Note: the PDK is modified. The flow below ran on IHP SG13G2 with a modified .lib file, in which the cells' delays, pin capacitances and power were randomly rescaled. The results are therefore not those of the original IHP SG13G2. The other PDK files (.lef, .gds, wire RC) are unchanged.

**src/rtl/usb_pkg.sv**
```systemverilog
// Shared types for the USB receive path: RX stage packet codes and RX buffer FSM states.
package usb_pkg;

  typedef enum logic [2:0] {
    RX_NONE = 3'd0,
    RX_DATA = 3'd1,
    RX_EOP  = 3'd2,
    RX_ERR  = 3'd3
  } rx_packet_e;

  typedef enum logic [1:0] {
    StIdle,
    StRecv,
    StDrop
  } rx_state_e;

endpackage

```
**src/rtl/rx_buf_mem.sv**
```systemverilog
// Byte storage for the RX buffer: synchronous write port, combinational (show-ahead) read port.
module rx_buf_mem #(
  parameter int unsigned DEPTH = 64,
  localparam int unsigned AW   = $clog2(DEPTH)
) (
  input  logic          clk_i,
  input  logic          we_i,
  input  logic [AW-1:0] waddr_i,
  input  logic [7:0]    wdata_i,
  input  logic [AW-1:0] raddr_i,
  output logic [7:0]    rdata_o
);

  logic [7:0] mem_q [DEPTH];

  always_ff @(posedge clk_i) begin
    if (we_i) begin
      mem_q[waddr_i] <= wdata_i;
    end
  end

  assign rdata_o = mem_q[raddr_i];

endmodule

```
**src/rtl/usb_rx_buffer.sv**
```systemverilog
// Packet-aware RX FIFO: bytes are written speculatively and only become readable on a clean EOP.
// Optional USB_RX_CRC_STRIP_EN drops the trailing CRC16 bytes of each committed packet.
module usb_rx_buffer
  import usb_pkg::*;
#(
  parameter int unsigned DEPTH = 64,
  localparam int unsigned PW   = $clog2(DEPTH) + 1
) (
  input  logic          clk_i,
  input  logic          rst_i,
  input  logic          store_rx_packet_i,
  input  logic [2:0]    rx_packet_i,
  input  logic [7:0]    rx_packet_data_i,
  input  logic          get_rx_data_i,
  input  logic          flush_i,
  output logic [7:0]    rx_data_o,
  output logic [PW-1:0] buffer_occupancy_o,
  output logic          buffer_empty_o,
  output logic          buffer_full_o,
  output logic          overflow_o,
  output logic          pkt_done_o,
  output logic          pkt_dropped_o
);

  localparam int unsigned AW = $clog2(DEPTH);

  rx_state_e     state_q, state_d;
  logic [PW-1:0] rptr_q, rptr_d;
  logic [PW-1:0] cptr_q, cptr_d;
  logic [PW-1:0] wptr_q, wptr_d;
  logic          overflow_q, overflow_d;
  logic          done_q, done_d;
  logic          dropped_q, dropped_d;

  logic [PW-1:0] occupancy;
  logic [PW-1:0] stored;
  logic          empty;
  logic          full;
  logic          mem_we;
  logic [7:0]    mem_rdata;

  assign occupancy = cptr_q - rptr_q;
  assign stored    = wptr_q - rptr_q;
  assign empty     = (occupancy == '0);
  assign full      = (stored == PW'(DEPTH));

`ifdef USB_RX_CRC_STRIP_EN
  logic [PW-1:0] pkt_len;
  assign pkt_len = wptr_q - cptr_q;
`endif

  always_comb begin
    state_d    = state_q;
    rptr_d     = rptr_q;
    cptr_d     = cptr_q;
    wptr_d     = wptr_q;
    overflow_d = overflow_q;
    done_d     = 1'b0;
    dropped_d  = 1'b0;
    mem_we     = 1'b0;

    if (flush_i) begin
      state_d    = StIdle;
      rptr_d     = '0;
      cptr_d     = '0;
      wptr_d     = '0;
      overflow_d = 1'b0;
    end else begin
      if (get_rx_data_i && !empty) begin
        rptr_d = rptr_q + PW'(1);
      end

      if (store_rx_packet_i) begin
        case (state_q)
          StIdle, StRecv: begin
            if (rx_packet_i == RX_DATA) begin
              // Fullness counts speculative bytes; a same-cycle pop does not make room yet.
              if (full) begin
                overflow_d = 1'b1;
                wptr_d     = cptr_q;
                state_d    = StDrop;
              end else begin
                mem_we  = 1'b1;
                wptr_d  = wptr_q + PW'(1);
                state_d = StRecv;
              end
            end else if (state_q == StRecv && rx_packet_i == RX_EOP) begin
              state_d = StIdle;
`ifdef USB_RX_CRC_STRIP_EN
              if (pkt_len < PW'(2)) begin
                wptr_d    = cptr_q;
                dropped_d = 1'b1;
              end else begin
                cptr_d = wptr_q - PW'(2);
                wptr_d = wptr_q - PW'(2);
                done_d = 1'b1;
              end
`else
              cptr_d = wptr_q;
              done_d = 1'b1;
`endif
            end else if (state_q == StRecv && rx_packet_i == RX_ERR) begin
              wptr_d    = cptr_q;
              dropped_d = 1'b1;
              state_d   = StIdle;
            end
          end
          StDrop: begin
            if (rx_packet_i == RX_EOP || rx_packet_i == RX_ERR) begin
              dropped_d = 1'b1;
              state_d   = StIdle;
            end
          end
          default: state_d = StIdle;
        endcase
      end
    end
  end

  always_ff @(posedge clk_i or posedge rst_i) begin
    if (rst_i) begin
      state_q    <= StIdle;
      rptr_q     <= '0;
      cptr_q     <= '0;
      wptr_q     <= '0;
      overflow_q <= 1'b0;
      done_q     <= 1'b0;
      dropped_q  <= 1'b0;
    end else begin
      state_q    <= state_d;
      rptr_q     <= rptr_d;
      cptr_q     <= cptr_d;
      wptr_q     <= wptr_d;
      overflow_q <= overflow_d;
      done_q     <= done_d;
      dropped_q  <= dropped_d;
    end
  end

  rx_buf_mem #(
    .DEPTH (DEPTH)
  ) u_mem (
    .clk_i   (clk_i),
    .we_i    (mem_we),
    .waddr_i (wptr_q[AW-1:0]),
    .wdata_i (rx_packet_data_i),
    .raddr_i (rptr_q[AW-1:0]),
    .rdata_o (mem_rdata)
  );

  // Head byte is forced to zero while nothing is committed so reset reads back 8'h00.
  assign rx_data_o          = empty ? 8'h00 : mem_rdata;
  assign buffer_occupancy_o = occupancy;
  assign buffer_empty_o     = empty;
  assign buffer_full_o      = full;
  assign overflow_o         = overflow_q;
  assign pkt_done_o         = done_q;
  assign pkt_dropped_o      = dropped_q;

endmodule

```
**config.mk**
```make
export PLATFORM = ihp-sg13g2
export DESIGN_NAME = usb_rx_buffer
export DESIGN_NICKNAME = d
export VERILOG_FILES = /design/src/rtl/usb_pkg.sv /design/src/rtl/rx_buf_mem.sv /design/src/rtl/usb_rx_buffer.sv
export SDC_FILE = /design/constraint.sdc
export NUM_CORES = 1
export LEC_CHECK = 0
export ABC_AREA = 1
export ABC_CLOCK_PERIOD_IN_PS = 3600
export BUFFER_PORTS_ARGS = -buffer_cell sg13g2_buf_1
export CORE_ASPECT_RATIO = 0.75
export CORE_MARGIN = 20
export CORE_UTILIZATION = 50
export DETAILED_ROUTE_END_ITERATION = 8
export LIB_FILES = /design/modified/sg13g2_stdcell_typ_1p20V_25C.lib
export PLACE_DENSITY_LB_ADDON = 0.2
export SYNTH_ARGS = -nofsm -noshare
export SYNTH_HDL_FRONTEND = slang
export SYNTH_SLANG_ARGS = --single-unit
export TNS_END_PERCENT = 30
```
**constraint.sdc**
```tcl
create_clock -name clk_i -period 3.6 [get_ports clk_i]
set_clock_uncertainty 0.15 [all_clocks]
set_input_delay 0.54 -clock clk_i [delete_from_list [all_inputs] [get_ports clk_i]]
set_output_delay 0.54 -clock clk_i [all_outputs]
set_load 0.005 [all_outputs]
```
**ihp-sg13g2_excerpts/config.mk**
```make
# Some lines of ihp-sg13g2/config.mk
# The design's config.mk overrides what is set with ?=.
export DONT_USE_CELLS += \
sg13g2_lgcp_1 \
sg13g2_sighold \
sg13g2_slgcp_1 \
sg13g2_dfrbp_2
export CORE_MARGIN ?= 17.5
export PLACE_DENSITY ?= 0.65
export MIN_ROUTING_LAYER    ?= Metal2
export MAX_ROUTING_LAYER    ?= Metal5
```
**ihp-sg13g2_excerpts/tech.lef**
```lef
# Some lines of ihp-sg13g2/lef/sg13g2_tech.lef
LAYER Metal1
  TYPE ROUTING ;
  DIRECTION HORIZONTAL ;
  PITCH 0.42 ;
  WIDTH 0.16 ;
END Metal1
LAYER Metal2
  TYPE ROUTING ;
  DIRECTION VERTICAL ;
  PITCH 0.48 ;
  WIDTH 0.20 ;
END Metal2
LAYER Metal3
  TYPE ROUTING ;
  DIRECTION HORIZONTAL ;
  PITCH 0.42 ;
  WIDTH 0.20 ;
END Metal3
LAYER Metal4
  TYPE ROUTING ;
  DIRECTION VERTICAL ;
  PITCH 0.48 ;
  WIDTH 0.20 ;
END Metal4
LAYER Metal5
  TYPE ROUTING ;
  DIRECTION HORIZONTAL ;
  PITCH 0.42 ;
  WIDTH 0.20 ;
END Metal5
# Some lines of ihp-sg13g2/lef/sg13g2_stdcell.lef
SITE CoreSite
  CLASS CORE ;
  SIZE 0.48 BY 3.78 ;
END CoreSite
```
**ihp-sg13g2_excerpts/setRC.tcl**
```tcl
# Some lines of ihp-sg13g2/setRC.tcl
# Resistance in kohm and capacitance in pF, per um of wire. Final timing uses extracted values instead.
set_layer_rc -layer Metal2 -resistance 2.53519E-03 -capacitance 1.69121E-04
set_layer_rc -layer Metal3 -resistance 1.54329E-03 -capacitance 1.82832E-04
set_layer_rc -layer Metal4 -resistance 6.31424E-04 -capacitance 1.66454E-04
set_layer_rc -layer Metal5 -resistance 6.84051E-04 -capacitance 8.57431E-05
set_wire_rc -signal -resistance 2.07259E-03 -capacitance 1.73072E-04
set_wire_rc -clock -resistance 2.48603E-03 -capacitance 1.44812E-04
```
**ihp-sg13g2_excerpts/modified/cells.lib**
```liberty
/* modified .lib: these are not the original PDK's values */
/* An excerpt, not the whole library; the values are the modified ones that the flow read. Cells:
   for some kinds of gate, the type with the most instances after synthesis (run 1). It also covers
   part of the worst setup path after layout (run 1). Delay tables are given for some arcs of that
   path, cut to the rows and columns near its slews and loads. The other tables are samples, cut to
   their first index points. Other cells, attributes and tables are omitted. */
/* /design/modified/sg13g2_stdcell_typ_1p20V_25C.lib (modified) */
library (sg13g2_stdcell_typ_1p20V_25C) {
  delay_model : table_lookup;
  capacitive_load_unit (1,pf);
  leakage_power_unit : "1pW";
  time_unit : "1ns";
  voltage_unit : "1V";
  nom_voltage : 1.2;
  power_lut_template (POWER_7x7ds1) {
    variable_1 : input_transition_time;
    variable_2 : total_output_net_capacitance;
  }
  lu_table_template (TIMING_DELAY_7x7ds1) {
    variable_1 : input_net_transition;
    variable_2 : total_output_net_capacitance;
  }
  power_lut_template (passive_POWER_7x1ds1) {
    variable_1 : input_transition_time;
  }
  cell (sg13g2_a21oi_1) {
    area : 9.072;
    cell_leakage_power : 80.1339;
    pin (Y) {
      direction : "output";
      function : "!((A1*A2)+B1)";
      timing () {
        related_pin : "A2";
        timing_sense : negative_unate;
        timing_type : combinational;
        cell_fall (TIMING_DELAY_7x7ds1) {
          index_1 ("0.0186, 0.0966");
          index_2 ("0.001, 0.0234");
          values ( \
            "0.0603424, 0.190775", \
            "0.100085, 0.242305" \
          );
        }
      }
    }
    pin (A1) {
      direction : "input";
      capacitance : 0.00204947;
    }
    pin (A2) {
      direction : "input";
      capacitance : 0.00207365;
    }
    pin (B1) {
      direction : "input";
      capacitance : 0.00195724;
    }
  }
  cell (sg13g2_and2_1) {
    area : 9.072;
    cell_leakage_power : 127.977;
    pin (X) {
      direction : "output";
      function : "(A*B)";
      timing () {
        related_pin : "A";
        timing_sense : positive_unate;
        timing_type : combinational;
        cell_rise (TIMING_DELAY_7x7ds1) {
          index_1 ("0.0186, 0.0966");
          index_2 ("0.001, 0.0234");
          values ( \
            "0.0497231, 0.101311", \
            "0.0738654, 0.126184" \
          );
        }
      }
    }
    pin (A) {
      direction : "input";
      capacitance : 0.00226288;
    }
    pin (B) {
      direction : "input";
      capacitance : 0.00225715;
    }
  }
  cell (sg13g2_buf_1) {
    area : 7.2576;
    cell_leakage_power : 95.9758;
    pin (X) {
      direction : "output";
      function : "A";
      timing () {
        related_pin : "A";
        timing_sense : positive_unate;
        timing_type : combinational;
        cell_rise (TIMING_DELAY_7x7ds1) {
          index_1 ("0.0186, 0.0966, 0.174, 0.3294");
          index_2 ("0.001, 0.0234, 0.039");
          values ( \
            "0.0377727, 0.0876394, 0.120757", \
            "0.0630605, 0.113413, 0.146585", \
            "0.0788789, 0.129792, 0.162901", \
            "0.10101, 0.154055, 0.187101" \
          );
        }
      }
    }
    pin (A) {
      direction : "input";
      capacitance : 0.00185598;
    }
  }
  cell (sg13g2_dfrbpq_1) {
    area : 48.9888;
    cell_leakage_power : 469.675;
    pin (Q) {
      direction : "output";
      function : "IQ";
      timing () {
        related_pin : "CLK";
        timing_sense : non_unate;
        timing_type : rising_edge;
        cell_rise (TIMING_DELAY_7x7ds1) {
          index_1 ("0.0186, 0.0966");
          index_2 ("0.039, 0.0648, 0.108");
          values ( \
            "0.341685, 0.434397, 0.588606", \
            "0.391043, 0.483293, 0.637604" \
          );
        }
      }
    }
    pin (CLK) {
      direction : "input";
      capacitance : 0.00196647;
      internal_power () {
        rise_power (passive_POWER_7x1ds1) {
          index_1 ("0.0186, 0.0966");
          values ( \
            "0.0175644, 0.0169502" \
          );
        }
      }
    }
    pin (D) {
      direction : "input";
      capacitance : 0.00100793;
    }
    pin (RESET_B) {
      direction : "input";
      capacitance : 0.00361153;
    }
    ff (IQ,IQN) {
      clear : "RESET_B'";
      clocked_on : "CLK";
      next_state : "D";
    }
  }
  cell (sg13g2_inv_1) {
    area : 5.4432;
    cell_leakage_power : 63.6332;
    pin (Y) {
      direction : "output";
      function : "!(A)";
      timing () {
        related_pin : "A";
        timing_sense : negative_unate;
        timing_type : combinational;
        cell_rise (TIMING_DELAY_7x7ds1) {
          index_1 ("0.174, 0.3294, 0.6408");
          index_2 ("0.0234, 0.039, 0.0648");
          values ( \
            "0.194846, 0.255597, 0.346003", \
            "0.257835, 0.334461, 0.439594", \
            "0.349314, 0.452623, 0.59006" \
          );
        }
      }
    }
    pin (A) {
      direction : "input";
      capacitance : 0.00206456;
    }
  }
  cell (sg13g2_mux2_1) {
    area : 18.144;
    cell_leakage_power : 256.193;
    pin (X) {
      direction : "output";
      function : "(!S*A0)+(S*A1)";
      timing () {
        related_pin : "A0";
        timing_sense : positive_unate;
        timing_type : combinational;
        cell_rise (TIMING_DELAY_7x7ds1) {
          index_1 ("0.0186, 0.0966");
          index_2 ("0.001, 0.0234, 0.039");
          values ( \
            "0.0979808, 0.185564, 0.240616", \
            "0.142025, 0.230021, 0.285192" \
          );
        }
      }
    }
    pin (A0) {
      direction : "input";
      capacitance : 0.00255811;
    }
    pin (A1) {
      direction : "input";
      capacitance : 0.00265384;
    }
    pin (S) {
      direction : "input";
      capacitance : 0.00464629;
    }
  }
  cell (sg13g2_nand2_1) {
    area : 7.2576;
    cell_leakage_power : 65.8089;
    pin (Y) {
      direction : "output";
      function : "!(A*B)";
      internal_power () {
        related_pin : "B";
        rise_power (POWER_7x7ds1) {
          index_1 ("0.0186, 0.0966");
          index_2 ("0.001, 0.0234, 0.039");
          values ( \
            "0.0031074, 0.00334243, 0.00330312", \
            "0.00286439, 0.00312558, 0.00313386" \
          );
        }
      }
    }
    pin (A) {
      direction : "input";
      capacitance : 0.00207787;
    }
    pin (B) {
      direction : "input";
      capacitance : 0.00214425;
    }
  }
  cell (sg13g2_nand2b_1) {
    area : 9.072;
    pin (Y) {
      direction : "output";
      function : "!(!A_N*B)";
      timing () {
        related_pin : "A_N";
        timing_sense : positive_unate;
        timing_type : combinational;
        cell_fall (TIMING_DELAY_7x7ds1) {
          index_1 ("0.0186, 0.0966");
          index_2 ("0.001, 0.0234");
          values ( \
            "0.0639033, 0.16186", \
            "0.0967553, 0.195317" \
          );
        }
      }
    }
    pin (A_N) {
      direction : "input";
      capacitance : 0.00161437;
    }
    pin (B) {
      direction : "input";
      capacitance : 0.00217827;
    }
  }
  cell (sg13g2_nor2_1) {
    area : 7.2576;
    cell_leakage_power : 56.388;
    pin (Y) {
      direction : "output";
      function : "!(A+B)";
      timing () {
        related_pin : "A";
        timing_sense : negative_unate;
        timing_type : combinational;
        cell_rise (TIMING_DELAY_7x7ds1) {
          index_1 ("0.0186, 0.0966");
          index_2 ("0.001, 0.0234");
          values ( \
            "0.0448843, 0.185021", \
            "0.0702033, 0.218323" \
          );
        }
      }
    }
    pin (A) {
      direction : "input";
      capacitance : 0.00246295;
    }
    pin (B) {
      direction : "input";
      capacitance : 0.00236444;
    }
  }
  cell (sg13g2_o21ai_1) {
    area : 9.072;
    cell_leakage_power : 126.64;
    pin (Y) {
      direction : "output";
      function : "!((A1+A2)*B1)";
      timing () {
        related_pin : "A2";
        timing_sense : negative_unate;
        timing_type : combinational;
        cell_rise (TIMING_DELAY_7x7ds1) {
          index_1 ("0.0186, 0.0966");
          index_2 ("0.001, 0.0234");
          values ( \
            "0.0836318, 0.309401", \
            "0.125693, 0.360349" \
          );
        }
      }
      internal_power () {
        related_pin : "B1";
        rise_power (POWER_7x7ds1) {
          index_1 ("0.0186, 0.0966");
          index_2 ("0.001, 0.0234, 0.039");
          values ( \
            "0.00189875, 0.00247455, 0.002466", \
            "0.0017268, 0.00220992, 0.00225361" \
          );
        }
      }
    }
    pin (A1) {
      direction : "input";
      capacitance : 0.00256238;
    }
    pin (A2) {
      direction : "input";
      capacitance : 0.00253886;
    }
    pin (B1) {
      direction : "input";
      capacitance : 0.00243932;
    }
  }
  cell (sg13g2_tiehi) {
    area : 7.2576;
    cell_leakage_power : 51.0982;
    pin (L_HI) {
      direction : "output";
      function : "1";
    }
  }
  cell (sg13g2_xnor2_1) {
    area : 14.5152;
    cell_leakage_power : 116.86;
    pin (Y) {
      direction : "output";
      function : "!(A^B)";
      timing () {
        related_pin : "A";
        timing_sense : non_unate;
        timing_type : combinational;
        cell_rise (TIMING_DELAY_7x7ds1) {
          index_1 ("0.0186, 0.0966");
          index_2 ("0.001, 0.0234");
          values ( \
            "0.0766985, 0.262845", \
            "0.115532, 0.308202" \
          );
        }
      }
    }
    pin (A) {
      direction : "input";
      capacitance : 0.00449743;
    }
    pin (B) {
      direction : "input";
      capacitance : 0.00407065;
    }
  }
}
```
Results with the modified .lib:
Word level (Yosys, flattened, before mapping)
Memory sizes are Yosys's and may differ from the RTL's. Index checks and enable logic that the tools add are counted.

Flip-flop bits (word level): 26. Memory bits (writable): 512. Output and inout bits: 20. Word-level logic and storage cells: 88. Memories kept: 1.

Memory list: u_mem.mem_q (words 64, bits a word 8, rd ports 1, clocked after Yosys merged registers in 0, write ports 1, RTL line rx_buf_mem.sv:14) `logic [7:0] mem_q [DEPTH];`.

Add/subtract/negate cells: 4. Equality and inequality tests: 10. Mux-type cells: 47. Reduce and logical (&&, ||, !) cells: 19.

Operators by type and width (number): $mux W7 (14); $mux W1 (23); $add A7 B1 Y7 const B (2); $mux W2 (7); $sub A7 B7 Y7 (2); $reduce_and A4 Y1 (3); $reduce_bool A2 Y1 (6); $mux W8 (1); $eq A7 B7 Y1 const B (1); $logic_not A7 Y1 (1); $eq A3 B2 Y1 const B (2); $ne A3 B3 Y1 const B (2); $ne A5 B5 Y1 const B (1); $pmux W2 S2 (1); $eq A3 B1 Y1 const B (1); $logic_and A1 B1 Y1 (3); $reduce_and A3 Y1 (1); $reduce_bool A3 Y1 (1); $eq A2 B1 Y1 const B (1); $eq A2 B2 Y1 const B (1); $logic_not A2 Y1 (1); $ne A2 B2 Y1 const B (1); $pmux W1 S2 (1); $reduce_or A2 Y1 (1); 2 further kinds (2).

Logic depth before layout (Yosys ltp)
Gate-level depths: netlist (run 1).

Depth after elaboration: 9. Depth in mapped cells: 22. Gate-level depth less buffers: 19.

Cells and area by module
From an unflattened synthesis (run 1), not the netlist that was laid out.

Cells, all modules: 3296. Area, all modules: 52336.4 sq um.

By module, submodules not included: rx_buf_mem (times used 1, cells an instance 3057, area each 49175.7 sq um, seq. area each 25082.3 sq um); usb_rx_buffer (times used 1, cells an instance 239, area each 3160.7 sq um, seq. area each 1273.7 sq um).

Worst setup path after synthesis (run 1)
OpenSTA, ideal clock, no wires.

Path type: register -> output. From: register rptr_q[1]. To: output rx_data_o[0]. Arrival time: 1.200 ns. Required time: 2.910 ns. Setup slack: 1.710 ns. Stages on the path, launching flop included: 18. Path buffers: 4. Path through: dfrbpq_1 buf_8 buf_16 nand2_1 nand2_2 nand2_2 nand2_2 nand2_2 nand2_2 xor2_1 nor3_1 nand2_1 nor2_1 nand2_2 buf_8 buf_8 inv_4 a21oi_1.

Longest elaborated chain between the ends: 3.

RTL lines: start, declared (RTL line usb_rx_buffer.sv:28) `logic [PW-1:0] rptr_q, rptr_d;`; start signal, assigned (RTL line usb_rx_buffer.sv:131) `rptr_q <= rptr_d;`; $sub A7 B7 Y7 (RTL line usb_rx_buffer.sv:42) `assign occupancy = cptr_q - rptr_q;`; via buffer_occupancy_o[3] (RTL line usb_rx_buffer.sv:17) `output logic [PW-1:0] buffer_occupancy_o,`; $logic_not A7 Y1 (RTL line usb_rx_buffer.sv:44) `assign empty = (occupancy == '0);`; via buffer_empty_o (RTL line usb_rx_buffer.sv:18) `output logic buffer_empty_o,`; $mux W8 (RTL line usb_rx_buffer.sv:152) `assign rx_data_o = empty ? 8'h00 : mem_rdata;`; end, declared (RTL line usb_rx_buffer.sv:16) `output logic [7:0] rx_data_o,`.

The timed path passes the listed nets, and every way through them passes these cells.

Worst setup path in the final report (run 1)
From: register rptr_q[1]. To: output rx_data_o[0].

Longest elaborated chain between the ends: 3.

RTL lines (RTL line): $sub A7 B7 Y7 (usb_rx_buffer.sv:42); $logic_not A7 Y1 (usb_rx_buffer.sv:44); $mux W8 (*) (usb_rx_buffer.sv:152).

Every way passes the cells marked *; elsewhere a longest branch is shown, timed or not.

Use of the excerpt's cells after synthesis (run 1)
Instances and area: o21ai_1 (number 674, area 6114.5 sq um); nand2_1 (number 664, area 4819.0 sq um); dfrbpq_1 (number 538, area 26356.0 sq um); a21oi_1 (number 163, area 1478.7 sq um); inv_1 (number 152, area 827.4 sq um); buf_1 (number 110, area 798.3 sq um); nor2_1 (number 79, area 573.4 sq um); nand2b_1 (number 62, area 562.5 sq um); and2_1 (number 11, area 99.8 sq um); xnor2_1 (number 10, area 145.2 sq um); mux2_1 (number 7, area 127.0 sq um); tiehi (number 1, area 7.3 sq um); types not in the excerpt (22) (number 622, area 8798.4 sq um); all cells (number 3093, area 50707.4 sq um).

Cell delays on the worst setup path of the routed design (run 1)
Extracted parasitics: loads include the wires, and delays are computed at the effective capacitance, not at the whole load.

Path type: register -> output. Launch clock arrival: 0.2229 ns.

Arc by arc: dfrbpq_1 (arc CLK to Q, edge in and out rise to rise, wire delay to the input 0.0000 ns, input transition 0.0177 ns, load capacitance 0.0610 pF, arc delay 0.4194 ns, arrival at the output 0.6423 ns); nand2_1 (arc B to Y, edge in and out rise to fall, wire delay to the input 0.0015 ns, input transition 0.3238 ns, load capacitance 0.0386 pF, arc delay 0.3260 ns, arrival at the output 0.9698 ns); inv_1 (arc A to Y, edge in and out fall to rise, wire delay to the input 0.0003 ns, input transition 0.2593 ns, load capacitance 0.0439 pF, arc delay 0.3168 ns, arrival at the output 1.2868 ns); buf_1 (arc A to X, edge in and out rise to rise, wire delay to the input 0.0018 ns, input transition 0.2624 ns, load capacitance 0.0166 pF, arc delay 0.1276 ns, arrival at the output 1.4162 ns); buf_1 (arc A to X, edge in and out rise to rise, wire delay to the input 0.0002 ns, input transition 0.0603 ns, load capacitance 0.0369 pF, arc delay 0.1293 ns, arrival at the output 1.5458 ns); a21oi_1 (arc A1 to Y, edge in and out rise to fall, wire delay to the input 0.0005 ns, input transition 0.1184 ns, load capacitance 0.0033 pF, arc delay 0.1176 ns, arrival at the output 1.6638 ns); nand3_1 (arc B to Y, edge in and out fall to rise, wire delay to the input 0.0000 ns, input transition 0.0776 ns, load capacitance 0.0068 pF, arc delay 0.0712 ns, arrival at the output 1.7351 ns); a21oi_1 (arc A2 to Y, edge in and out rise to fall, wire delay to the input 0.0001 ns, input transition 0.0565 ns, load capacitance 0.0059 pF, arc delay 0.1095 ns, arrival at the output 1.8447 ns); nand2b_1 (arc A_N to Y, edge in and out fall to fall, wire delay to the input 0.0001 ns, input transition 0.0791 ns, load capacitance 0.0111 pF, arc delay 0.1339 ns, arrival at the output 1.9787 ns); o21ai_1 (arc A2 to Y, edge in and out fall to rise, wire delay to the input 0.0002 ns, input transition 0.0802 ns, load capacitance 0.0184 pF, arc delay 0.2980 ns, arrival at the output 2.2768 ns); nand2_1 (arc A to Y, edge in and out rise to fall, wire delay to the input 0.0005 ns, input transition 0.3028 ns, load capacitance 0.0055 pF, arc delay 0.1162 ns, arrival at the output 2.3935 ns); a21oi_1 (arc A1 to Y, edge in and out fall to rise, wire delay to the input 0.0001 ns, input transition 0.0877 ns, load capacitance 0.0098 pF, arc delay 0.1706 ns, arrival at the output 2.5642 ns); buf_1 (arc A to X, edge in and out rise to rise, wire delay to the input 0.0002 ns, input transition 0.1487 ns, load capacitance 0.0090 pF, arc delay 0.0918 ns, arrival at the output 2.6562 ns).

Arrival time: 2.6564 ns. Required time: 2.9100 ns. Setup slack: 0.2536 ns.

Results with the modified .lib:
==> flow_summary.ini, run 1 <==
[floorplanning]
die_w_um = 408
core_um2 = 99900
die_h_um = 316
pin_count = 36
dieArea_um2 = 129000
initial_core_util_pct = 50.7
tap_cells = 0
num_rows = 72

[status]
status = finished with violations
violations = max-fanout violations

[logic_synthesis]
synth.area.top_cells = dfrbpq_1 52%, o21ai_1 12%, nand2_1 9.5%
synth_cell_types = 34
synthCells = 3093
synth_top_flop_cell = dfrbpq_1
syn-cell-area_um2 = 50700
avgSynthCellArea_um2 = 16.4
synth_most_common_cell = o21ai_1
synth_top_area_share_pct = 52.0
synth_area_leader_cell = dfrbpq_1
yosysWarnings = 1
ys_seq_area_share_pct = 52.0
ys_ff_latch = 538
ys_top_cells_by_count = 674 x o21ai_1, 664 x nand2_1, 538 x dfrbpq_1

[worst_setup_path]
crit_slowest_cell = dfrbpq_1
cpLargestDelayFamily = compound AO/OA/AOI/OAI gates
worstPathRequired_ns = 2.91
cp_cell_sequence = nand2_1 -> inv_1 -> buf_1 -> buf_1 -> a21oi_1 -> nand3_1 -> a21oi_1 -> nand2b_1 -> o21ai_1 -> nand2_1 -> a21oi_1 -> buf_1
end_kind = primary output
cp_num_buf_inv = 4
cpPeakStageDelay_ns = 0.42
worstSetupStartpointType = flip-flop
path_max_fanout = 8
cp_data_arrival_time_ns = 2.66
critPathKind = reg -> out
rrSetupSlack_ns = 0.73

[cts]
cts_buffer_depth = 3
cts_resized = 0
cts.sinks = 538
cts_max_level = 4
path_clk_slew_ns = 0.02
tritoncts = done
cts_hold_buf = 0
clock-root-buffer = buf_16
postCtsSetupBuffers = 0
numCtsBuffers = 85
clk_latency_ns = 0.22

[routing]
drc = 0
post_drt_wl_per_cell_um = 30.0
drtPass1Iterations = 7
first_iter_violations = 1469
wirelength_mm = 113
vias = 23100
viasPerCell = 6.09
antenna_left = 0

[power_and_ir_drop]
p_leak_nw = 2650
p_seq_share_pct = 66.3
internal_power_mw = 17.6
swShare_pct = 10.7
clkPwrFrac_pct = 30.1
powerDensity_nw_per_um2 = 351
finalPower_mw = 19.7
vdd_drop_max_mv = 13.5
p_sw_mw = 2.11
power_frac_comb_pct = 3.6

[timing]
fmax_mhz = 299
tns_ns = 0
post-route-min-period_ns = 3.35
slew_headroom_pct = 63.5
fin_crit_sh_pct = 93.0
slew_violations = 0
drv_fanout = 1
setup_violations = 0
finalHoldViolations = 0
worst_hold_slack_ns = 0.204
rsz0062_at_grt = no
tightest_slew_ns = 0.915

[global_route]
grt_max_degree = 17
grt_overflow = 0
grtUsageTotal_pct = 11.3
antenna_found_initial = 0
grt_pass1_vias = 23100
grt_first_pass_wirelength_mm = 169

[cells_and_area]
layout.nets = 3790
area_growth_pct = 10.8
drive_above_1_share_pct = 3.54
fin_area_um2 = 56200
antenna_cells = 0

[placement]
gp_congestion = 0.496
placed_cell_area_um2 = 51800
dp.final_hpwl_mm = 86.6
io_buffer_count = 35

[hold_path]
hold_class = reg -> reg

[run]
drv_cap = 0
cells by family after synthesis:
kind of cell | synth area share, %
compound gates | 15.9
xor+xnor | 0.544
buf+inv | 13.0
flops | 52.0
mux | 0.250
other cells | 0.0143
simple gates | 18.3
power groups by stage:
stage | combinational [mW] | clock (mW) | sequential, mW
after floorplan | 0.450 | 0 | 13.1
after global placement | 0.673 | 0 | 13.2
after detailed placement | 0.679 | 0 | 13.2
after CTS | 0.685 | 5.93 | 13.1
after global routing | 0.779 | 6.15 | 13.1
final | 0.708 | 5.93 | 13.1
stage by stage:
step	util (%)	instances	worst slack, ns
2_1_floorplan	-	3604	1.71
4_1_cts	56.2	3785	0.298
3_5_place_dp	51.8	3687	0.573
5_1_grt	56.2	3785	0.0782
3_3_place_gp	51.8	3687	0.603
6_report	56.2	3785	0.254
final timing paths:
kind / start / endpoint / cells past startpoint
setup / recovery: rptr_q[1] / rx_data_o[0] / 12
hold / removal: u_mem.mem_q[10][3] / u_mem.mem_q[10][3] / 2
setup reg to reg: rptr_q[1] / u_mem.mem_q[54][7] / 15
hold reg to reg: u_mem.mem_q[10][3] / u_mem.mem_q[10][3] / 2
max in group asynchronous: rst_i / wptr_q[3] / 4
min in group asynchronous: rst_i / cptr_q[0] / 2
flip-flops by register name (all words and copies together), names as in the netlist:
signal         flops
state_q            2
overflow_o         1
pkt_dropped_o      1
cptr_q             7
rptr_q             7
u_mem.mem_q      512
pkt_done_o         1
wptr_q             7
cells in the final DEF (no fill, tap or decap), types with 4 or more instances in the layout:
| master | synthesis | routed |
|---|---|---|
| a21o_1 | 4 | 4 |
| a21oi_1 | 163 | 163 |
| a22oi_1 | 38 | 38 |
| and2_1 | 11 | 11 |
| and3_1 | 4 | 4 |
| and4_1 | 4 | 4 |
| buf_1 | 110 | 415 |
| buf_16 | 60 | 98 |
| buf_2 | 63 | 4 |
| dfrbpq_1 | 538 | 538 |
| inv_1 | 152 | 152 |
| inv_2 | 5 | 5 |
| mux2_1 | 7 | 7 |
| nand2_1 | 664 | 664 |
| nand2_2 | 18 | 18 |
| nand2b_1 | 62 | 62 |
| nand3_1 | 239 | 239 |
| nand3b_1 | 4 | 4 |
| nand4_1 | 27 | 27 |
| nor2_1 | 79 | 79 |
| nor2_2 | 5 | 5 |
| nor2b_1 | 5 | 5 |
| nor3_1 | 23 | 23 |
| nor4_1 | 5 | 5 |
| o21ai_1 | 674 | 674 |
| tiehi | 1 | 512 |
| xnor2_1 | 10 | 10 |
| xor2_1 | 9 | 9 |
metal layers:
metal   vias up  routed length (µm)  GRT usage (%)
Metal5        -                 111              0
Metal4       20                4900          0.409
Metal3      698               56900           20.7
Metal2    10800               51500           24.5
Metal1    11500                   -              -
final cells by class:
cell class,count,area (µm²)
clock buffer,98,4450
fill,5501,43700
inverter,159,885
multi-input combinational,2059,17800
sequential,538,26400
tie,512,3720
timing repair buffer,419,3050
worst reg2reg max path: stages, from the launching register on:
cell	delay [ns]
dfrbpq_1	0.42
buf_1	0.22
xor2_1	0.21
nor4_1	0.10
nand2b_2	0.06
nand2_2	0.12
nor3_2	0.12
nand2_2	0.10
nor2_2	0.18
buf_1	0.18
buf_1	0.14
buf_1	0.11
nand3_1	0.14
buf_1	0.16
buf_1	0.11
o21ai_1	0.15
Power figures use the tool's default switching activity.
==> inputs of run 2 (changes only) <==
- PLACE_DENSITY: not set -> 0.68
- PLACE_DENSITY_LB_ADDON: 0.2 -> not set
Results with the modified .lib:
==> run 2 against run 1 <==
  * The flow still finishes with violations (max-fanout violations)
  * Combinational power decreased by 2%
  * Total power hardly changed
  * Count of clock-buffer cells in the layout is the same
  * Clock power about the same
  * Final area about the same
  * Non-clock buffer count is 1 lower
  * Register-to-register slack worse by 0.06 ns
  * Worst setup slack gained 0.15 ns
  * Global-route usage shrank 0.22 points
  * Maximum frequency up 4.9%
  * Sequential cell count is the same
  * Die area stayed put
  * Critical endpoint is now rx_data_o[4]
  * Highest routed layer unchanged
==> flow_summary.ini, run 2 (same netlist as run 1, synthesis figures left out) <==
[routing]
vias = 22700
antenna_left = 0
viasPerCell = 5.99
drtPass1Iterations = 5
post_drt_wl_per_cell_um = 29.5
wirelength_mm = 112
drc = 0
first_iter_violations = 1263

[cts]
cts_buffer_depth = 3
cts_hold_buf = 0
cts.sinks = 538
path_clk_slew_ns = 0.02
cts_max_level = 4
cts_resized = 0
numCtsBuffers = 85
clock-root-buffer = buf_16
postCtsSetupBuffers = 0
tritoncts = done
clk_latency_ns = 0.22

[worst_setup_path]
path_max_fanout = 8
worstSetupStartpointType = flip-flop
rrSetupSlack_ns = 0.67
rr_worst_depth = 15
critPathKind = reg -> out
end_kind = primary output
r2r-start = rptr_q[2]
rr_endpoint = u_mem.mem_q[27][5]
cpPeakStageDelay_ns = 0.44
cpMostUsedCell = nand2_1
cp_data_arrival_time_ns = 2.50
cp_cell_sequence = nand2_1 -> inv_2 -> buf_1 -> buf_1 -> a22oi_1 -> a21oi_1 -> a21oi_1 -> nand2_1 -> nand3_1 -> nand2_1 -> nand2_1 -> a21oi_1 -> buf_1
crit_slowest_cell = dfrbpq_1
worstPathRequired_ns = 2.91

[placement]
dp.final_hpwl_mm = 85.3
placed_cell_area_um2 = 51800
gp_congestion = 0.485
post-place-ws_ns = 0.731
io_buffer_count = 35

[power_and_ir_drop]
power_frac_comb_pct = 3.5
internal_power_mw = 17.6
p_leak_nw = 2660
vdd_drop_max_mv = 9.65
p_sw_mw = 2.10
powerDensity_nw_per_um2 = 351
p_seq_share_pct = 66.4
clkPwrFrac_pct = 30.1
swShare_pct = 10.6
finalPower_mw = 19.7

[hold_path]
min_to = u_mem.mem_q[5][7]
hold_class = reg -> reg
holdCritStartpoint = u_mem.mem_q[5][7]
whs_path_depth = 2

[cells_and_area]
top_register = u_mem.mem_q
drive_above_1_share_pct = 3.51
area_growth_pct = 10.8
layout.nets = 3789
mostFrequentLayoutCells = 674 x o21ai_1, 664 x nand2_1, 538 x dfrbpq_1
antenna_cells = 0
largest_reg_flops = 512
layout_commonest_cell = o21ai_1
fin_area_um2 = 56200

[timing]
fin_crit_sh_pct = 88.7
rsz0062_at_grt = no
tightest_slew_ns = 0.703
tns_ns = 0
post-route-min-period_ns = 3.19
worst_slack_ns = 0.408
slew_headroom_pct = 72.0
drv_fanout = 1
slew_violations = 0
fmax_mhz = 313
finalHoldViolations = 0
setup_violations = 0

[floorplanning]
pin_count = 36
tap_cells = 0
initial_core_util_pct = 50.7
num_rows = 72
core_um2 = 99900
die_w_um = 408
dieArea_um2 = 129000
die_h_um = 316

[status]
violations = max-fanout violations
status = finished with violations

[global_route]
grtUsageTotal_pct = 11.1
grt_pass1_vias = 22700
grt_first_pass_wirelength_mm = 165
grt_overflow = 0
grt_max_degree = 17
antenna_found_initial = 0

[run]
drv_cap = 0
==> run 2: changes by cell type in the layout (fill, tap and decap cells not counted) <==
cell,before,now
buf_2,4,3
==> run 2: per-stage QoR <==
step,hold WS [ns],utilization (%),instances
detailed placement,0.201,51.8,3686
global placement,0.194,51.8,3686
floorplan,0.177,-,3604
CTS,0.208,56.2,3784
global route,0.220,56.2,3784
finish,0.205,56.2,3784
==> run 2: power by group through the flow <==
stage,clock [mW],sequential [mW],combinational [mW]
3_3_place_gp,0,13.2,0.672
6_report,5.92,13.1,0.696
5_1_grt,6.14,13.1,0.767
3_5_place_dp,0,13.2,0.675
2_1_floorplan,0,13.1,0.450
4_1_cts,5.93,13.1,0.679
==> run 2: area by class of cell <==
| cell class | instances | area [µm²] |
|---|---|---|
| flip-flops and latches | 538 | 26400 |
| repair buffers | 418 | 3040 |
| inverters | 159 | 885 |
| clock buffers | 98 | 4450 |
| tie cells | 512 | 3720 |
| multi-input cells | 2059 | 17800 |
| fillers | 5457 | 43700 |
==> run 2: routing by layer <==
layer	routed length (µm)	share of wire, %	track usage (%)	up-vias
Metal3	58100	52	21.3	604
Metal4	4020	3.6	0.221	19
Metal5	478	0.43	0.111	-
Metal2	48900	44	22.8	10500
Metal1	-	-	-	11600
==> run 2: critical path, delay by kind of cell, from the launching register on <==
kind                   cells  cell delay, ns
AO/OA/AOI/OAI              4            0.52
buffers and inverters      4            0.65
flip-flops                 1            0.44
AND/OR/NAND/NOR            5            0.65
==> run 2: how the worst max path moves through the flow <==
| stage | startpoint | to | slack (ns) | cells past startpoint |
|---|---|---|---|---|
| 2_1_floorplan | rptr_q[1] | rx_data_o[0] | 1.71 | 17 |
| 3_3_place_gp | rptr_q[2] | rx_data_o[2] | 0.72 | 13 |
| 3_5_place_dp | rptr_q[1] | rx_data_o[0] | 0.73 | 11 |
| 4_1_cts | rptr_q[1] | rx_data_o[0] | 0.43 | 11 |
| 5_1_grt | rptr_q[1] | rx_data_o[4] | 0.17 | 13 |
| 6_report | rptr_q[1] | rx_data_o[4] | 0.41 | 13 |
==> inputs of run 3 (changes only) <==
--- a/config.mk
+++ b/config.mk
@@ -7,5 +7,5 @@
 export LEC_CHECK = 0
 export ABC_AREA = 1
-export ABC_CLOCK_PERIOD_IN_PS = 3600
+export ABC_CLOCK_PERIOD_IN_PS = 3000
 export BUFFER_PORTS_ARGS = -buffer_cell sg13g2_buf_1
 export CORE_ASPECT_RATIO = 0.75
@@ -17,4 +17,5 @@
 export SYNTH_ARGS = -nofsm -noshare
 export SYNTH_HDL_FRONTEND = slang
+export SYNTH_HIERARCHICAL = 1
 export SYNTH_SLANG_ARGS = --single-unit
 export TNS_END_PERCENT = 30
==> constraint.sdc (replaced) <==
create_clock -name clk_i -period 3 [get_ports clk_i]
set_clock_uncertainty 0.15 [all_clocks]
set_input_delay 0 -clock clk_i [delete_from_list [all_inputs] [get_ports clk_i]]
set_output_delay 0 -clock clk_i [all_outputs]
set_load 0.005 [all_outputs]
Results with the modified .lib:
==> run 3 against run 2 <==
  * The run still ends with max-fanout violations unresolved
  * Sequential power is 19% higher
  * Total power rose by 22%
  * Worst setup slack got worse by 0.12 ns
==> flow_summary.ini, run 3 <==
[cts]
tritoncts = done
cts_max_level = 4
clk_latency_ns = 0.22
cts_buffer_depth = 3
path_clk_slew_ns = 0.02
clock-root-buffer = buf_16
cts.sinks = 538
numCtsBuffers = 85

[cells_and_area]
layout.nets = 4041
mostFrequentLayoutCells = 997 x nand2_1, 538 x dfrbpq_1, 534 x o21ai_1
antenna_cells = 0
layout_commonest_cell = nand2_1
multi_input_area_um2 = 20000
fillers = 5648
final_cell_count_no_fill = 4036
fin_util_pct = 56.8
seq_area_um2 = 26400
largest_reg_flops = 512
top_register = u_mem/mem_q
area_growth_pct = 11.7
drive_above_1_share_pct = 6.49
fin_area_um2 = 58500

[logic_synthesis]
synth_area_leader_cell = dfrbpq_1
synth_top_flop_cell = dfrbpq_1
ys_ff_latch = 538
ys_top_cells_by_count = 997 x nand2_1, 538 x dfrbpq_1, 534 x o21ai_1
synth_cell_types = 31
synth_compound_area_share_pct = 9.40
syn-cell-area_um2 = 52300
synth.area.top_cells = dfrbpq_1 50%, nand2_1 14%, o21ai_1 9.3%
yosysWarnings = 4
ys_seq_area_share_pct = 50.4
synth.area.mux_share_pct = 0
synth_most_common_cell = nand2_1
avgSynthCellArea_um2 = 15.9
synth_top_area_share_pct = 50.4
synthSimpleGateAreaFrac_pct = 28.3
post_synth_xor_area_fraction_pct = 0.471
synthCells = 3296
synth_comb_area_leader = simple AND/OR/NAND/NOR gates

[routing]
wirelength_mm = 106
antenna_left = 0
drc = 0
vias = 22900
drtPass1Iterations = 4
post_drt_wl_per_cell_um = 26.2
viasPerCell = 5.68
first_iter_violations = 1112

[timing]
tns_ns = 0
rsz0062_at_grt = no
finalHoldViolations = 0
worst_slack_ns = 0.290
fin_crit_sh_pct = 90.3
post-route-min-period_ns = 2.71
slew_violations = 0
fmax_mhz = 369
tightest_slew_ns = 0.728
setup_violations = 0
drv_fanout = 1
slew_headroom_pct = 71.0

[floorplanning]
num_rows = 73
tap_cells = 0
dieArea_um2 = 132000
pin_count = 36
die_w_um = 414
core_um2 = 103000
die_h_um = 320
initial_core_util_pct = 50.9

[status]
violations = max-fanout violations
status = finished with violations

[power_and_ir_drop]
p_leak_nw = 2700
vdd_drop_max_mv = 11.8
powerDensity_nw_per_um2 = 413

[worst_setup_path]
cp_cell_sequence = xnor2_1 -> nand3_1 -> nand2b_1 -> nand2_2 -> nor4_1 -> nand2b_1 -> nor3_2 -> buf_1 -> nand2_1 -> buf_1 -> o21ai_1
critPathKind = reg -> reg
path_max_fanout = 8
crit_path_start = wptr_q[2]
rrSetupSlack_ns = 0.29
r2r-start = wptr_q[2]
rr_worst_depth = 11
crit_slowest_cell = dfrbpq_1
end_kind = flip-flop
cp_data_arrival_time_ns = 2.59
worstSetupStartpointType = flip-flop
rr_endpoint = u_mem/mem_q[34][6]
cpPeakStageDelay_ns = 0.39
worstPathRequired_ns = 2.88

[placement]
dp.final_hpwl_mm = 79.6
post-place-ws_ns = 0.271
dp.cells = 3925
gp_congestion = 0.464
io_buffer_count = 35
placed_cell_area_um2 = 53800

[run]
drv_cap = 0

[global_route]
grtUsageTotal_pct = 10.3
antenna_found_initial = 0
grt_first_pass_wirelength_mm = 161
grt_overflow = 0
grt_pass1_vias = 23400
grt_max_degree = 17

[hold_path]
min_to = u_mem/mem_q[52][5]
holdCritStartpoint = rx_packet_data_i[5]
whs_path_depth = 3
hold_class = in -> reg
## run 3: power by group
group / total, mW / internal [mW] / switching (mW)
sequential: 15.6 / 15.6 / 0.0148
combinational: 1.43 / 0.608 / 0.823
clock: 7.10 / 5.17 / 1.93
total: 24.1 / 21.4 / 2.77
## run 3: timing repair
item                                   CTS  global route
hold buffers                            13             0
setup buffers                            0             0
gates resized for setup                  0             0
endpoints found under the hold margin   42             0
## run 3: worst max-delay path by stage
stage	endpoint	cells past startpoint
after CTS	u_mem/mem_q[34][6]	11
after global placement	u_mem/mem_q[49][5]	11
after floorplan	u_mem/mem_q[14][0]	13
after global routing	u_mem/mem_q[50][1]	12
final	u_mem/mem_q[34][6]	11
after detailed placement	u_mem/mem_q[34][6]	11
## run 3: final cells by class
type	instances	area share, %
Clock buffer	98	7.60
Inverter	81	0.937
Multi-Input combinational cell	2355	34.2
Sequential cell	538	45.1
Tie cell	512	6.36
Timing Repair Buffer	452	5.84
## run 3: through the flow
stage | total power [mW] | hold WS (ns)
after floorplan | 16.8 | -0.0809
after global placement | 17.1 | 0.0436
after detailed placement | 17.1 | 0.0431
after CTS | 24.1 | 0.0221
after global routing | 24.6 | 0.0607
final | 24.1 | 0.0816
## run 3: per-layer routing
layer / wire (µm) / vias up / part of all wire [%] / global-route usage (%)
Metal2: 51100 / 10500 / 48 / 22.2
Metal3: 53100 / 285 / 50 / 19.0
Metal5: 4 / - / 0.0038 / 0
Metal1: - / 12100 / - / -
Metal4: 1480 / 2 / 1.4 / 0
## run 3: cells by family after synthesis
| family | after synthesis |
|---|---|
| xor gates and xnor gates | 17 |
| buffers and inverters | 402 |
| DFF | 538 |
| and+or+nand+nor | 1797 |
| AOI/OAI and AO/OA | 541 |
| other | 1 |
## run 3: worst max-delay path, delay by kind of cell (launching register included)
family | cells | cell delay [ns]
DFF | 1 | 0.39
buffers and inverters | 2 | 0.38
and+or+nand+nor | 7 | 1.29
xor gates and xnor gates | 1 | 0.18
AOI/OAI and AO/OA | 1 | 0.13
